**src/rtl/ex_hazard_controller_pkg.sv**
```systemverilog
// ex_hazard_controller_pkg: shared types, FSM encodings and hazard helper for the EX hazard controller.
package ex_hazard_controller_pkg;

    typedef logic [4:0] reg_label_t;

    localparam logic [0:0] IDLE     = 1'b0;
    localparam logic [0:0] MD_BUSY  = 1'b1;
    localparam reg_label_t X0_LABEL = 5'd0;

    // x0 is hardwired to zero, so a load targeting it never creates a dependency.
    function automatic logic load_use(
        input reg_label_t rs1,
        input reg_label_t rs2,
        input logic       rs1_used,
        input logic       rs2_used,
        input reg_label_t rd,
        input logic       is_load
    );
        return is_load && rd != X0_LABEL && ((rs1_used && rs1 == rd) || (rs2_used && rs2 == rd));
    endfunction

endpackage

```
**src/rtl/ex_hazard_controller_if.sv**
```systemverilog
// ex_hazard_controller_if: pipeline hazard inputs, mul/div handshake and pipeline-register controls.
interface ex_hazard_controller_if;
    import ex_hazard_controller_pkg::*;

    reg_label_t rs1_label_id_i;
    reg_label_t rs2_label_id_i;
    reg_label_t rd_label_ex_i;
    logic       rs1_used_id_i;
    logic       rs2_used_id_i;
    logic       is_load_instr_ex_i;
    logic       branching_ex_i;
    logic       md_req_ex_i;
    logic       md_done_i;
    logic       md_start_o;
    logic       pc_en_o;
    logic       if_id_en_o;
    logic       id_ex_en_o;
    logic       if_id_flush_o;
    logic       id_ex_flush_o;
    logic       ex_mem_bubble_o;

    modport master (
        input  rs1_label_id_i, rs2_label_id_i, rd_label_ex_i, rs1_used_id_i, rs2_used_id_i,
               is_load_instr_ex_i, branching_ex_i, md_req_ex_i, md_done_i,
        output md_start_o, pc_en_o, if_id_en_o, id_ex_en_o, if_id_flush_o, id_ex_flush_o,
               ex_mem_bubble_o
    );

    modport slave (
        output rs1_label_id_i, rs2_label_id_i, rd_label_ex_i, rs1_used_id_i, rs2_used_id_i,
               is_load_instr_ex_i, branching_ex_i, md_req_ex_i, md_done_i,
        input  md_start_o, pc_en_o, if_id_en_o, id_ex_en_o, if_id_flush_o, id_ex_flush_o,
               ex_mem_bubble_o
    );

endinterface

```
**src/rtl/ex_hazard_controller_sat_counter.sv**
```systemverilog
// sat_counter: enabled up-counter that sticks at all-ones, asynchronously cleared.
module sat_counter #(
    parameter int W = 32
) (
    input  logic         clk_i,
    input  logic         rst_ni,
    input  logic         en,
    output logic [W-1:0] q
);

    always_ff @(posedge clk_i or negedge rst_ni) begin
        if (!rst_ni) q <= '0;
        else if (en && !(&q)) q <= q + 1'b1;
    end

endmodule

```
**src/rtl/ex_hazard_controller.sv**
```systemverilog
// ex_hazard_controller: EX-stage sequencing of load-use stalls, branch flushes and mul/div occupancy.
module ex_hazard_controller
    import ex_hazard_controller_pkg::*;
#(
    parameter int MD_TIMEOUT = 64,
    parameter int CNT_W      = 32
) (
    input  logic                   clk_i,
    input  logic                   rst_ni,
    ex_hazard_controller_if.master hz,
    output logic                   md_error_o,
    output logic [CNT_W-1:0]       stall_cnt_o,
    output logic [CNT_W-1:0]       flush_cnt_o
);

    localparam int TW = $clog2(MD_TIMEOUT);

    logic [0:0]    state_q;
    logic [TW-1:0] tmo_q;
    logic          busy, rel, hold, start, lu, br;

    always_comb begin
        busy  = state_q == MD_BUSY;
        rel   = busy && (hz.md_done_i || tmo_q == TW'(MD_TIMEOUT - 1));
        hold  = busy && !rel;
        br    = !busy && hz.branching_ex_i;
        start = !busy && !hz.branching_ex_i && hz.md_req_ex_i;
        lu    = !busy && !hz.branching_ex_i && !hz.md_req_ex_i &&
                load_use(hz.rs1_label_id_i, hz.rs2_label_id_i, hz.rs1_used_id_i,
                         hz.rs2_used_id_i, hz.rd_label_ex_i, hz.is_load_instr_ex_i);
    end

    // Reset forces the pipeline to free-run so nothing is started or flushed while held.
    assign hz.md_start_o      = rst_ni && start;
    assign hz.pc_en_o         = !rst_ni || !(hold || start || lu);
    assign hz.if_id_en_o      = !rst_ni || !(hold || start || lu);
    assign hz.id_ex_en_o      = !rst_ni || !(hold || start);
    assign hz.if_id_flush_o   = rst_ni && br;
    assign hz.id_ex_flush_o   = rst_ni && (br || lu);
    assign hz.ex_mem_bubble_o = rst_ni && (hold || start);

    always_ff @(posedge clk_i or negedge rst_ni) begin
        if (!rst_ni) begin
            state_q    <= IDLE;
            tmo_q      <= '0;
            md_error_o <= 1'b0;
        end else if (start) begin
            state_q <= MD_BUSY;
            tmo_q   <= '0;
        end else if (rel) begin
            state_q    <= IDLE;
            md_error_o <= md_error_o || !hz.md_done_i;
        end else if (hold) begin
            tmo_q <= tmo_q + 1'b1;
        end
    end

    sat_counter #(.W(CNT_W)) u_stall_cnt (
        .clk_i  (clk_i),
        .rst_ni (rst_ni),
        .en     (!hz.pc_en_o),
        .q      (stall_cnt_o)
    );

    sat_counter #(.W(CNT_W)) u_flush_cnt (
        .clk_i  (clk_i),
        .rst_ni (rst_ni),
        .en     (br),
        .q      (flush_cnt_o)
    );

endmodule

```
**src/flat_wrapper.sv**
```systemverilog
// flat-port wrapper written by rule: the top's interface ports become plain ports
module ex_hazard_controller_flat import ex_hazard_controller_pkg::*;
#(
    parameter int MD_TIMEOUT = 64,
    parameter int CNT_W      = 32
)
  (clk_i, rst_ni, md_error_o, stall_cnt_o, flush_cnt_o, hz_rs1_label_id_i, hz_rs2_label_id_i, hz_rd_label_ex_i, hz_rs1_used_id_i, hz_rs2_used_id_i, hz_is_load_instr_ex_i, hz_branching_ex_i, hz_md_req_ex_i, hz_md_done_i, hz_md_start_o, hz_pc_en_o, hz_if_id_en_o, hz_id_ex_en_o, hz_if_id_flush_o, hz_id_ex_flush_o, hz_ex_mem_bubble_o);
  ex_hazard_controller_if hz_i ();
  input  logic clk_i;
  input  logic rst_ni;
  output logic md_error_o;
  output logic [CNT_W-1:0] stall_cnt_o;
  output logic [CNT_W-1:0] flush_cnt_o;
  input wire logic [$bits(hz_i.rs1_label_id_i)-1:0] hz_rs1_label_id_i;
  input wire logic [$bits(hz_i.rs2_label_id_i)-1:0] hz_rs2_label_id_i;
  input wire logic [$bits(hz_i.rd_label_ex_i)-1:0] hz_rd_label_ex_i;
  input wire logic [$bits(hz_i.rs1_used_id_i)-1:0] hz_rs1_used_id_i;
  input wire logic [$bits(hz_i.rs2_used_id_i)-1:0] hz_rs2_used_id_i;
  input wire logic [$bits(hz_i.is_load_instr_ex_i)-1:0] hz_is_load_instr_ex_i;
  input wire logic [$bits(hz_i.branching_ex_i)-1:0] hz_branching_ex_i;
  input wire logic [$bits(hz_i.md_req_ex_i)-1:0] hz_md_req_ex_i;
  input wire logic [$bits(hz_i.md_done_i)-1:0] hz_md_done_i;
  output wire logic [$bits(hz_i.md_start_o)-1:0] hz_md_start_o;
  output wire logic [$bits(hz_i.pc_en_o)-1:0] hz_pc_en_o;
  output wire logic [$bits(hz_i.if_id_en_o)-1:0] hz_if_id_en_o;
  output wire logic [$bits(hz_i.id_ex_en_o)-1:0] hz_id_ex_en_o;
  output wire logic [$bits(hz_i.if_id_flush_o)-1:0] hz_if_id_flush_o;
  output wire logic [$bits(hz_i.id_ex_flush_o)-1:0] hz_id_ex_flush_o;
  output wire logic [$bits(hz_i.ex_mem_bubble_o)-1:0] hz_ex_mem_bubble_o;
  assign hz_i.rs1_label_id_i = hz_rs1_label_id_i;
  assign hz_i.rs2_label_id_i = hz_rs2_label_id_i;
  assign hz_i.rd_label_ex_i = hz_rd_label_ex_i;
  assign hz_i.rs1_used_id_i = hz_rs1_used_id_i;
  assign hz_i.rs2_used_id_i = hz_rs2_used_id_i;
  assign hz_i.is_load_instr_ex_i = hz_is_load_instr_ex_i;
  assign hz_i.branching_ex_i = hz_branching_ex_i;
  assign hz_i.md_req_ex_i = hz_md_req_ex_i;
  assign hz_i.md_done_i = hz_md_done_i;
  assign hz_md_start_o = hz_i.md_start_o;
  assign hz_pc_en_o = hz_i.pc_en_o;
  assign hz_if_id_en_o = hz_i.if_id_en_o;
  assign hz_id_ex_en_o = hz_i.id_ex_en_o;
  assign hz_if_id_flush_o = hz_i.if_id_flush_o;
  assign hz_id_ex_flush_o = hz_i.id_ex_flush_o;
  assign hz_ex_mem_bubble_o = hz_i.ex_mem_bubble_o;
  ex_hazard_controller #(.MD_TIMEOUT(MD_TIMEOUT), .CNT_W(CNT_W)) u_core (.clk_i(clk_i), .rst_ni(rst_ni), .hz(hz_i), .md_error_o(md_error_o), .stall_cnt_o(stall_cnt_o), .flush_cnt_o(flush_cnt_o));
endmodule
```
**config.mk**
```make
export PLATFORM = asap7
export DESIGN_NAME = ex_hazard_controller_flat
export DESIGN_NICKNAME = d
export VERILOG_FILES = /design/src/rtl/ex_hazard_controller_pkg.sv /design/src/rtl/ex_hazard_controller_if.sv /design/src/rtl/ex_hazard_controller_sat_counter.sv /design/src/rtl/ex_hazard_controller.sv /design/src/flat_wrapper.sv
export SDC_FILE = /design/constraint.sdc
export NUM_CORES = 1
export LEC_CHECK = 0
export BUFFER_PORTS_ARGS = -buffer_cell BUFx4_ASAP7_75t_R
export CAP_MARGIN = 10
export CORE_ASPECT_RATIO = 1.4
export CORE_MARGIN = 2
export CORE_UTILIZATION = 46
export CORNER = BC
export CTS_BUF_LIST = BUFx4_ASAP7_75t_R BUFx8_ASAP7_75t_R
export DETAILED_ROUTE_END_ITERATION = 10
export PLACE_DENSITY = 0.7
export SLEW_MARGIN = 10
export SYNTH_ARGS = -nofsm -noshare
export SYNTH_HDL_FRONTEND = slang
export SYNTH_SLANG_ARGS = --single-unit
```
**constraint.sdc**
```tcl
# times in ps, capacitances in fF
create_clock -name clk_i -period 510 [get_ports clk_i]
set_input_delay 25.5 -clock clk_i [delete_from_list [all_inputs] [get_ports clk_i]]
set_output_delay 25.5 -clock clk_i [all_outputs]
set_load 2 [all_outputs]
```
# --- Word level (Yosys, flattened, before mapping) ---
# Cells that the tools add are included.
word_totals:
  register_bits: 72
  out_inout_bits: 72
  word_cells: 61
op_classes:
  add_sub_neg: 3
  eq_ne: 4
  muxes: 5
  bitwise_logic: 1
  n_reduce_logical: 43
op_table:
  columns: ["cell", "n"]
  rows:
  - ["32-bit by 1-bit adder with 32-bit output, second input constant", 2]
  - ["32-bit AND reduction", 2]
  - ["6-bit two-way mux", 3]
  - ["1-bit logical AND", 17]
  - ["1-bit zero test", 11]
  - ["5-bit equality test", 2]
  - ["1-bit logical OR", 8]
  - ["6-bit by 1-bit adder with 6-bit output, second input constant", 1]
  - ["6-bit equality test, second input constant", 1]
  - ["5-bit nonzero test", 1]
  - ["2-bit AND reduction", 2]
  - ["2-bit nonzero test", 2]
  - ["1-bit two-way mux", 2]
  - ["2-bit != test, second input constant", 1]
  - ["1-bit inverter", 1]

# --- Logic depth before layout (Yosys ltp) ---
# Gate-level depths: netlist of the first run.
depth:
  depth_word: 11
  ltp_mapped: 8
  depth_no_buf: 7

# --- Modules after synthesis ---
# Synthesis of the first run repeated with hierarchy kept, for this count alone.
unflattened:
  hier_cells: 418
  hier_area_um2: 61.221
modules_own_cells:
  columns: ["module", "n_inst", "cells_each", "area_each_um2", "seq_area_each_um2"]
  rows:
  - ["sat_counter", 2, 173, 25.894, 12.131]
  - ["ex_hazard_controller", 1, 72, 9.433, 3.033]

# --- Worst setup path after synthesis of the first run ---
# No wires, ideal clock.
synth_path:
  path_type: "register to register"
  from: "reg u_core.u_stall_cnt.q[1]"
  to: "reg u_core.u_stall_cnt.q[4]"
  setup_ps: 15.3
  arrival_time_ps: 225.6
  setup_slack_ps: 269.1
  path_stages_with_launch: 9
  path_buffers: 2
  path_cell_list: "DFFASRHQNx1 > OR5x1 > OR3x1 > BUFx6f > OR3x2 > NOR2x2 > BUFx6f > OR3x1 > XNOR2x1"
synth_via:
  elab_chain_cells: 3
  word_cells_on_any_way: 4
  classes_between: "add/sub (1); reduce/logical (3)"
synth_lines:
  columns: ["item", "line", "rtl"]
  rows:
  - ["start: declaration", "ex_hazard_controller_sat_counter.sv:8", "output logic [W-1:0] q"]
  - ["start signal: assignment", "ex_hazard_controller_sat_counter.sv:13", "else if (en && !(&q)) q <= q + 1'b1;"]
  - ["parallel branches: the longest is 3 deep, another holds 32-bit by 1-bit adder with 32-bit output", null, null]
# Parallel ways; which one is timed is not known.
# A chain may end at the register's enable or synchronous reset.

# --- Worst setup path in the final report of the first run ---
layout_path:
  from: "reg u_core.tmo_q[1]"
  to: "out hz_if_id_en_o"
layout_via:
  elab_chain_cells: 9
layout_lines:
  columns: ["item", "line", "rtl"]
  rows:
  - ["start: declaration", "ex_hazard_controller.sv:19", "logic [TW-1:0] tmo_q;"]
  - ["start signal: assignment", "ex_hazard_controller.sv:54", "tmo_q <= tmo_q + 1'b1;"]
  - ["6-bit equality test", "ex_hazard_controller.sv:24", "rel = busy && (hz.md_done_i || tmo_q == TW'(MD_TIMEOUT - 1));"]
  - ["1-bit logical OR", "ex_hazard_controller.sv:24", null]
  - ["1-bit logical AND", "ex_hazard_controller.sv:24", null]
  - ["1-bit zero test", "ex_hazard_controller.sv:25", "hold = busy && !rel;"]
  - ["1-bit logical AND", "ex_hazard_controller.sv:25", null]
  - ["1-bit logical OR (2 in a row)", "ex_hazard_controller.sv:36", "assign hz.if_id_en_o = !rst_ni || !(hold || start || lu);"]
  - ["1-bit zero test", "ex_hazard_controller.sv:36", null]
  - ["1-bit logical OR", "ex_hazard_controller.sv:36", null]
  - ["end: declaration", "flat_wrapper.sv:25", "output wire logic [$bits(hz_i.if_id_en_o)-1:0] hz_if_id_en_o;"]
# No other way between the ends.

==> flow_metrics.tcl, run 1 <==
set metrics [dict create \
    yosys.cell_types.count 39 \
    route.final.wire_length_um 1250 \
    critical_path_required_ps 485 \
    synth_area_leaders "DFFASRHQNx1 (47%), XNOR2x2 (9.9%), INVx1 (6.2%)" \
    hold_viol 0 \
    peak_per_stage_delay_on_the_critical_path_ps 55 \
    crit_type "reg -> out" \
    synth_seq_area_share_pct 47.0 \
    finish.net_count 582 \
    m2Wirelength_um 393 \
    hold_path_class "in -> async" \
    finalCritPeriodShare_pct 59.8 \
    first_iter_violations 115 \
    die_x_um 13.5 \
    grt_overflow 0 \
    tritoncts.num_buffers 9 \
    final_area_um2 74.2 \
    critical_path.n_buffers_inverters 2 \
    synthesis.area_um2 58.1 \
    slowest_stage "DFFASRHQNx1" \
    yosys_warnings 1 \
    worst_skew_pair.late_latency_ps 47 \
    syn_to_final_growth_pct 27.8 \
    timing.slew.headroom_pct 50.4 \
    status "completed" \
    worst_slew_pin_slew_ps 159 \
    path_cells "OR4x1 > OA21x2 > OA21x2 > AO21x2 > INVx2 > BUFx4" \
    clock-root-buffer "BUFx4" \
    finish.utilization_pct 61.0 \
    remaining_drc_errors 0 \
    m4_wire_len_um 110 \
    crit_top_cell "OA21x2" \
    cts.htree.levels 3 \
    antenna_left 0 \
    wire_length_of_the_first_global_routing_pass_um 1990 \
    critical_path.top_delay_family "compound AO/OA/AOI/OAI gates" \
    critical_path.endpoint "hz_if_id_en_o" \
    finalPower_w 0.000512 \
    floorplan.io_pins 95 \
    multi_input_area_um2 26.2 \
    critical_path_peak_fanout 19 \
    worst-endpoint-arrival_ps 279 \
    detail_route.vias_per_cell 6.24 \
    number_of_standard_cells_after_synthesis 389 \
    power.leakage_nw 44.3 \
    initial_core_util_pct 47.7 \
    grt_usage_pct 6.56 \
    clock_tree_sinks 72 \
    setup.reg_to_reg.worst_slack_ps 230 \
    timing.critical_path.from "u_core.tmo_q[1]" \
    layout-drive-gt1-share_pct 33.2 \
    report.final.setup_viol 0 \
    crit_path_start_kind "flip-flop" \
    rr_endpoint "u_core.u_stall_cnt.q[16]" \
    max-cap-violations 0 \
    die_h_um 17.3 \
    synth_top_area_share_pct 47.0 \
    cts_tree "done" \
    grt_max_degree 76 \
    via_count_of_the_first_global_routing_pass 4041 \
    n_fill_cell 679 \
    hpwlAfterDp_um 1000 \
    timing.setup.tns_ps 0 \
    wl_per_cell_um 1.89 \
    number_of_port_buffers 94 \
    synth_seq_cells 72 \
    end_kind "output pin" \
    peakVddDrop_mv 1.90 \
    final.setup_skew_ps 3.39 \
    max_freq_mhz 3280 \
    floorplan.rows 48 \
    layout_commonest_cell "BUFx4" \
    cts_setup_buffers 0 \
    core-area_um2 122 \
    cts_max_path_buffers 2 \
    maxSlewViolCount 0 \
    vias 4116 \
    dpl-instance-area_um2 72.7 \
    num_antenna_cells 0 \
    rsz_0062_raised_after_global_routing "no" \
    worstSetupPathDepth 6 \
    most-common-layout-cells "BUFx4 (104), INVx1 (82), DFFASRHQNx1 (72), TIEHIx1 (72), XNOR2x2 (36)" \
    rr_worst_depth 6 \
    dieArea_um2 233 \
    post-route-min-period_ps 305 \
    globalplace.congestion 0.569 \
    m3WireLength_um 661 \
    power_density_nw_per_um2 6900 \
    dr.pass1.iters 6 \
    cts.clk_slew.worst_paths_ps 17 \
    synthesis.area_per_instance_um2 0.149 \
    ff_latch_area_um2 27.3 \
    yosysTopAreaCell "DFFASRHQNx1" \
    r2r_start "u_core.u_stall_cnt.q[1]" \
]
worst min-delay path by stage:
stage / to / depth (start not counted) / start / slack [ps]
2_1_floorplan: u_core.busy / 0 / rst_ni / 9
3_3_place_gp: u_core.md_error_o / 1 / u_core.md_error_o / 37
3_5_place_dp: u_core.md_error_o / 1 / u_core.md_error_o / 37
4_1_cts: u_core.u_stall_cnt.q[3] / 1 / rst_ni / 2
5_1_grt: u_core.md_error_o / 3 / hz_md_done_i / 4
6_report: u_core.u_stall_cnt.q[4] / 2 / rst_ni / 5
where the power goes:
| part | switching, W | internal, W |
|---|---|---|
| registers | 0.0000245 | 0.000196 |
| logic | 0.0000744 | 0.0000891 |
| clock network | 0.0000765 | 0.0000519 |
| total | 0.000175 | 0.000337 |
timing repair:
item | 4_1_cts | 5_1_grt
hold endpoints to repair | 0 | 2
gates resized for setup | 0 | 0
hold buffers | 0 | 1
state kept, by name, summed over array words and instances, names as in the netlist:
| signal | flops |
|---|---|
| u_core.u_flush_cnt.q | 32 |
| u_core.u_stall_cnt.q | 32 |
| u_core.tmo_q | 6 |
| u_core.busy | 1 |
| u_core.md_error_o | 1 |
cell families (layout without fill, tap and decap cells):
kind of cell / after synthesis / count (layout) / share of synthesized area [%]
AO/OA/AOI/OAI: 41 / 41 / 8.16
XOR/XNOR: 50 / 50 / 14.2
buffers and inverters: 90 / 194 / 7.78
flip-flops: 72 / 72 / 47.0
other: 1 / 72 / 0.0753
AND/OR/NAND/NOR: 135 / 135 / 22.9
layer usage:
layer,up-vias,part of all wire [%],track usage (%)
M3,250,53,14.1
M2,2250,32,12.2
M4,69,8.8,2.59
M5,0,6.4,2.98
M6,0,0,0
M1,1547,-,-
M7,-,0,0
metrics by stage:
stage	worst slack (ps)	cells	hold slack [ps]
2_1_floorplan	269	460	8.60
3_3_place_gp	221	643	37.1
3_5_place_dp	217	643	37.3
4_1_cts	205	659	1.53
5_1_grt	195	660	4.27
6_report	205	660	4.57
final cells by class:
type | count | share of cell area, %
Timing Repair Buffer | 95 | 13.0
Clock inverter | 6 | 0.570
Tie cell | 72 | 4.24
Tap cell | 96 | 3.77
Inverter | 83 | 4.91
Clock buffer | 10 | 1.37
Multi-Input combinational cell | 226 | 35.3
Sequential cell | 72 | 36.8
synthesized netlist by cell type:
cell type,instances
AND2x2,9
AND3x1,14
AND3x2,1
AND4x1,8
AND4x2,1
AND5x1,4
AO21x1,6
AO21x2,1
AO221x1,1
AO32x1,1
AOI211x1,1
AOI21x1,7
AOI22x1,1
BUFx2,2
BUFx6f,5
DFFASRHQNx1,72
INVx1,82
INVx2,1
NAND2x1,8
NAND2x2,1
NAND3x1,2
NOR2x1,12
NOR2x2,1
NOR3x1,1
OA211x2,2
OA21x2,11
OA22x2,1
OA31x2,1
OAI21x1,6
OAI22x1,2
OR2x2,4
OR3x1,29
OR3x2,1
OR4x1,20
OR4x2,5
OR5x1,14
TIEHIx1,1
XNOR2x1,14
XNOR2x2,36
(Power assumes the default switching activity.)
==> run 2, diff against run 1 <==
Clock period 510 ps to 290 ps, I/O delays scaled along.
==> flow_metrics.tcl, run 2 (synthesis results as in run 1) <==
set metrics [dict create \
    status "completed" \
    peakVddDrop_mv 3.12 \
    timing.setup.tns_ps 0 \
    layout-drive-gt1-share_pct 33.5 \
    dr.pass1.iters 3 \
    grt_usage_pct 6.67 \
    worst-endpoint-arrival_ps 266 \
    antenna_left 0 \
    biggestRegsByFlops "u_core.u_flush_cnt.q x32, u_core.u_stall_cnt.q x32, u_core.tmo_q x6" \
    first_iter_violations 115 \
    hold_path_class "in -> async" \
    crit_type "reg -> out" \
    hold_viol 0 \
    floorplan.rows 48 \
    via_count_of_the_first_global_routing_pass 4010 \
    critical_path_required_ps 276 \
    cts_tree "done" \
    grt_max_degree 52 \
    max_freq_mhz 3560 \
    timing.slew.headroom_pct 56.8 \
    end_kind "output pin" \
    grt_overflow 0 \
    remaining_drc_errors 0 \
    clock_tree_sinks 72 \
    m4_wire_len_um 116 \
    post-route-min-period_ps 281 \
    route.final.wire_length_um 1270 \
    cts_max_path_buffers 2 \
    report.final.setup_viol 0 \
    clock-root-buffer "BUFx4" \
    hpwlAfterDp_um 1030 \
    wl_per_cell_um 1.91 \
    layout_commonest_cell "BUFx4" \
    dieArea_um2 233 \
    power.leakage_nw 44.7 \
    floorplan.io_pins 95 \
    cts.htree.levels 3 \
    tritoncts.num_buffers 9 \
    die_x_um 13.5 \
    dp_slack_ps 28.5 \
    final.setup_skew_ps 3.39 \
    vias 4169 \
    initial_core_util_pct 47.7 \
    cts.clk_slew.worst_paths_ps 17 \
    crit_path_start_kind "flip-flop" \
    cts_setup_buffers 0 \
    die_h_um 17.3 \
    power_density_nw_per_um2 12400 \
    worst_skew_pair.late_latency_ps 47 \
    maxSlewViolCount 0 \
    number_of_port_buffers 94 \
    max-cap-violations 0 \
    finalCritPeriodShare_pct 96.8 \
    core-area_um2 122 \
    m3WireLength_um 681 \
    syn_to_final_growth_pct 28.6 \
    detail_route.vias_per_cell 6.29 \
    num_antenna_cells 0 \
    worst_slew_pin_slew_ps 138 \
    rr_worst_depth 5 \
    worst_slack_ps 9.32 \
    rsz_0062_raised_after_global_routing "no" \
    wire_length_of_the_first_global_routing_pass_um 2040 \
    m2Wirelength_um 400 \
    critical_path_peak_fanout 19 \
    finish.net_count 586 \
    most-common-layout-cells "BUFx4 (104), INVx1 (82), DFFASRHQNx1 (72), TIEHIx1 (72), XNOR2x2 (36)" \
    globalplace.congestion 0.590 \
]
run 2: layout make-up:
| cell class | instances | area [um2] |
|---|---|---|
| clock buffers | 12 | 1.37 |
| tie cells | 72 | 3.15 |
| multi-input cells | 226 | 26.2 |
| well taps | 96 | 2.80 |
| fillers | 671 | 47.0 |
| flip-flops and latches | 72 | 27.3 |
| clock inverters | 3 | 0.204 |
| repair buffers | 99 | 9.99 |
| inverters | 83 | 3.67 |
run 2: through the flow:
stage               total power [W]  hold WS, ps  std cells  area, um2  util [%]
global route               0.000959         4.63        663       74.7      61.4
finish                     0.000925         3.66        663       74.7      61.4
global placement           0.000686         22.5        645       72.9      59.9
detailed placement         0.000689         22.0        645       72.9      59.9
CTS                        0.000932         5.95        663       74.7      61.4
floorplan                  0.000575        -2.40        460       61.2         -
run 2: final timing paths:
kind,startpoint,to,slack [ps]
worst max-delay path,u_core.tmo_q[1],hz_pc_en_o,9
worst min-delay path,rst_ni,u_core.u_stall_cnt.q[2],4
worst max register to register,u_core.u_stall_cnt.q[0],u_core.u_stall_cnt.q[27],21
worst min register to register,u_core.md_error_o,u_core.md_error_o,37
max in group asynchronous,rst_ni,u_core.u_flush_cnt.q[16],239
min in group clk_i,hz_md_done_i,u_core.md_error_o,7
run 2: report_power, final:
| group | leakage, nW | internal, W | switching (W) |
|---|---|---|---|
| Sequential | 8.24 | 0.000345 | 0.0000399 |
| Combinational | 35.3 | 0.000161 | 0.000135 |
| Clock | 1.20 | 0.000117 | 0.000128 |
run 2: worst max-delay path: stages, from the launching register on:
cell and delay [ps]:
DFFASRHQNx1 54, OR4x1 33, OA21x2 22, OA21x2 20, AO21x2 35, INVx4 23, BUFx4 26
run 2: metal layers:
metal / GRT usage (%) / share of wire, % / vias up
M1: - / - / 1556
M2: 12.5 / 32 / 2290
M3: 14.6 / 54 / 249
M4: 2.71 / 9.2 / 74
M5: 2.53 / 5.2 / 0
M6: 0 / 0 / 0
M7: 0 / 0 / -
run 2: repair_timing:
item                                    CTS  global route
hold buffers                              3             0
endpoints found under the hold margin    22             0
resized for setup                         1             1
endpoints found under the setup margin    2             2
==> run 3, diff against run 2 <==
Settings changed: CELL_PAD_IN_SITES_DETAIL_PLACEMENT set to 0, CELL_PAD_IN_SITES_GLOBAL_PLACEMENT set to 1, PLACE_DENSITY 0.7 to unset, PLACE_DENSITY_LB_ADDON set to 0.1.
==> flow_metrics.tcl, run 3 (synthesis results as in run 1) <==
set metrics [dict create \
    status "completed" \
    maxSlewViolCount 0 \
    rr_worst_depth 5 \
    max-cap-violations 0 \
    finalCritPeriodShare_pct 95.0 \
    finish.net_count 586 \
    vias 4098 \
    initial_core_util_pct 47.7 \
    via_count_of_the_first_global_routing_pass 3978 \
    layout_commonest_cell "BUFx4" \
    peak_per_stage_delay_on_the_critical_path_ps 54 \
    final.setup_skew_ps 3.07 \
    rsz_0062_raised_after_global_routing "no" \
    report.final.setup_viol 0 \
    globalplace.congestion 0.561 \
    floorplan.io_pins 95 \
    die_x_um 13.5 \
    crit_top_cell "OA21x2" \
    wire_length_of_the_first_global_routing_pass_um 2010 \
    detail_route.vias_per_cell 6.18 \
    hold_path_class "in -> async" \
    grt_max_degree 74 \
    highest_signal_layer_in_the_routed_design "M5" \
    route.final.wire_length_um 1250 \
    number_of_port_buffers 94 \
    m3WireLength_um 667 \
    grt_overflow 0 \
    placed_cells_incl_taps 646 \
    timing.slew.headroom_pct 62.9 \
    critical_path_peak_fanout 19 \
    rr_endpoint "u_core.u_stall_cnt.q[27]" \
    max_freq_mhz 3630 \
    dr.pass1.iters 4 \
    wl_per_cell_um 1.89 \
    layout-drive-gt1-share_pct 33.5 \
    worst_slew_pin_slew_ps 119 \
    crit_type "reg -> out" \
    first_iter_violations 120 \
    m2Wirelength_um 404 \
    critical_path.n_buffers_inverters 2 \
    slowest_stage "DFFASRHQNx1" \
    antenna_left 0 \
    core-area_um2 122 \
    power_density_nw_per_um2 12200 \
    cts_max_path_buffers 2 \
    clock_tree_sinks 72 \
    cts.htree.levels 3 \
    cts.clk_slew.worst_paths_ps 17 \
    dieArea_um2 233 \
    syn_to_final_growth_pct 28.5 \
    setup.reg_to_reg.worst_slack_ps 22 \
    tritoncts.num_buffers 9 \
    final-instance-count-excl-fill 663 \
    cts_setup_buffers 0 \
    crit_path_start_kind "flip-flop" \
    timing.setup.tns_ps 0 \
    critical_path.top_delay_family "compound AO/OA/AOI/OAI gates" \
    peakVddDrop_mv 3.76 \
    post-route-min-period_ps 276 \
    most-common-layout-cells "BUFx4 (104), INVx1 (82), DFFASRHQNx1 (72), TIEHIx1 (72), XNOR2x2 (36)" \
    grt_usage_pct 6.58 \
    remaining_drc_errors 0 \
    path_cells "OR4x1 > OA21x2 > OA21x2 > AO21x2 > INVx2 > BUFx4" \
    end_kind "output pin" \
    num_antenna_cells 0 \
    timing.critical_path.from "u_core.tmo_q[1]" \
    r2r_start "u_core.u_stall_cnt.q[0]" \
    critical_path_required_ps 276 \
    cts_tree "done" \
    worst_skew_pair.late_latency_ps 46 \
    worst-endpoint-arrival_ps 261 \
    power.leakage_nw 44.6 \
    m4_wire_len_um 110 \
    floorplan.rows 48 \
    hold_viol 0 \
    clock-root-buffer "BUFx4" \
    hpwlAfterDp_um 1010 \
    biggestRegsByFlops "u_core.u_flush_cnt.q x32, u_core.u_stall_cnt.q x32, u_core.tmo_q x6" \
    die_h_um 17.3 \
]
## run 3: cell types whose count changed in the layout (fill, tap and decap cells not counted), sizes merged
cell	previous run	this run
BUF	111	110
INV	86	87
## run 3: routing by layer
metal | up-vias | GRT usage, %
M1 | 1556 | -
M2 | 2249 | 12.5
M3 | 220 | 14.2
M4 | 73 | 2.54
M5 | 0 | 2.65
M6 | 0 | 0
M7 | - | 0
## run 3: layout make-up
cell class | instances | area [um2]
Clock inverter | 4 | 0.248
Multi-Input combinational cell | 226 | 26.2
Inverter | 83 | 3.65
Sequential cell | 72 | 27.3
Tie cell | 72 | 3.15
Tap cell | 96 | 2.80
Timing Repair Buffer | 99 | 10.1
Clock buffer | 11 | 1.20
Fill cell | 678 | 47.1
## run 3: timing repair
| action | in CTS | in global routing |
|---|---|---|
| hold endpoints to repair | 25 | 0 |
| hold buffers | 2 | 0 |
| gates resized for setup | 0 | 0 |
| endpoints found under the setup margin | 0 | 0 |
## run 3: worst min-delay path, delay by kind of cell
| kind | cells | cell delay, ps |
|---|---|---|
| buffers and inverters | 3 | 57 |
## run 3: worst max-delay path by stage
stage | to | slack (ps) | cells after the start
6_report | hz_if_id_en_o | 14 | 6
5_1_grt | hz_if_id_en_o | 6 | 6
4_1_cts | hz_pc_en_o | 14 | 6
3_5_place_dp | u_core.u_stall_cnt.q[7] | 28 | 6
3_3_place_gp | u_core.u_stall_cnt.q[27] | 31 | 5
2_1_floorplan | u_core.u_stall_cnt.q[4] | 49 | 8
## run 3: where the power goes
part	internal (W)	total (W)	switching, W
clock	0.000103	0.000233	0.000130
combinational	0.000161	0.000296	0.000135
sequential	0.000344	0.000384	0.0000399
total	0.000608	0.000913	0.000305
## run 3: metrics by stage
| step | util (%) | total power (W) | worst slack (ps) | cell area, um2 | hold slack (ps) |
|---|---|---|---|---|---|
| final | 61.3 | 0.000913 | 14.4 | 74.6 | 5.13 |
| after global routing | 61.3 | 0.000945 | 6.12 | 74.6 | 6.12 |
| after CTS | 61.3 | 0.000918 | 13.9 | 74.6 | 6.27 |
| after detailed placement | 60.0 | 0.000690 | 27.5 | 73.0 | 37.3 |
| after global placement | 60.0 | 0.000687 | 31.2 | 73.0 | 37.1 |
| after floorplan | - | 0.000575 | 49.1 | 61.2 | -2.40 |
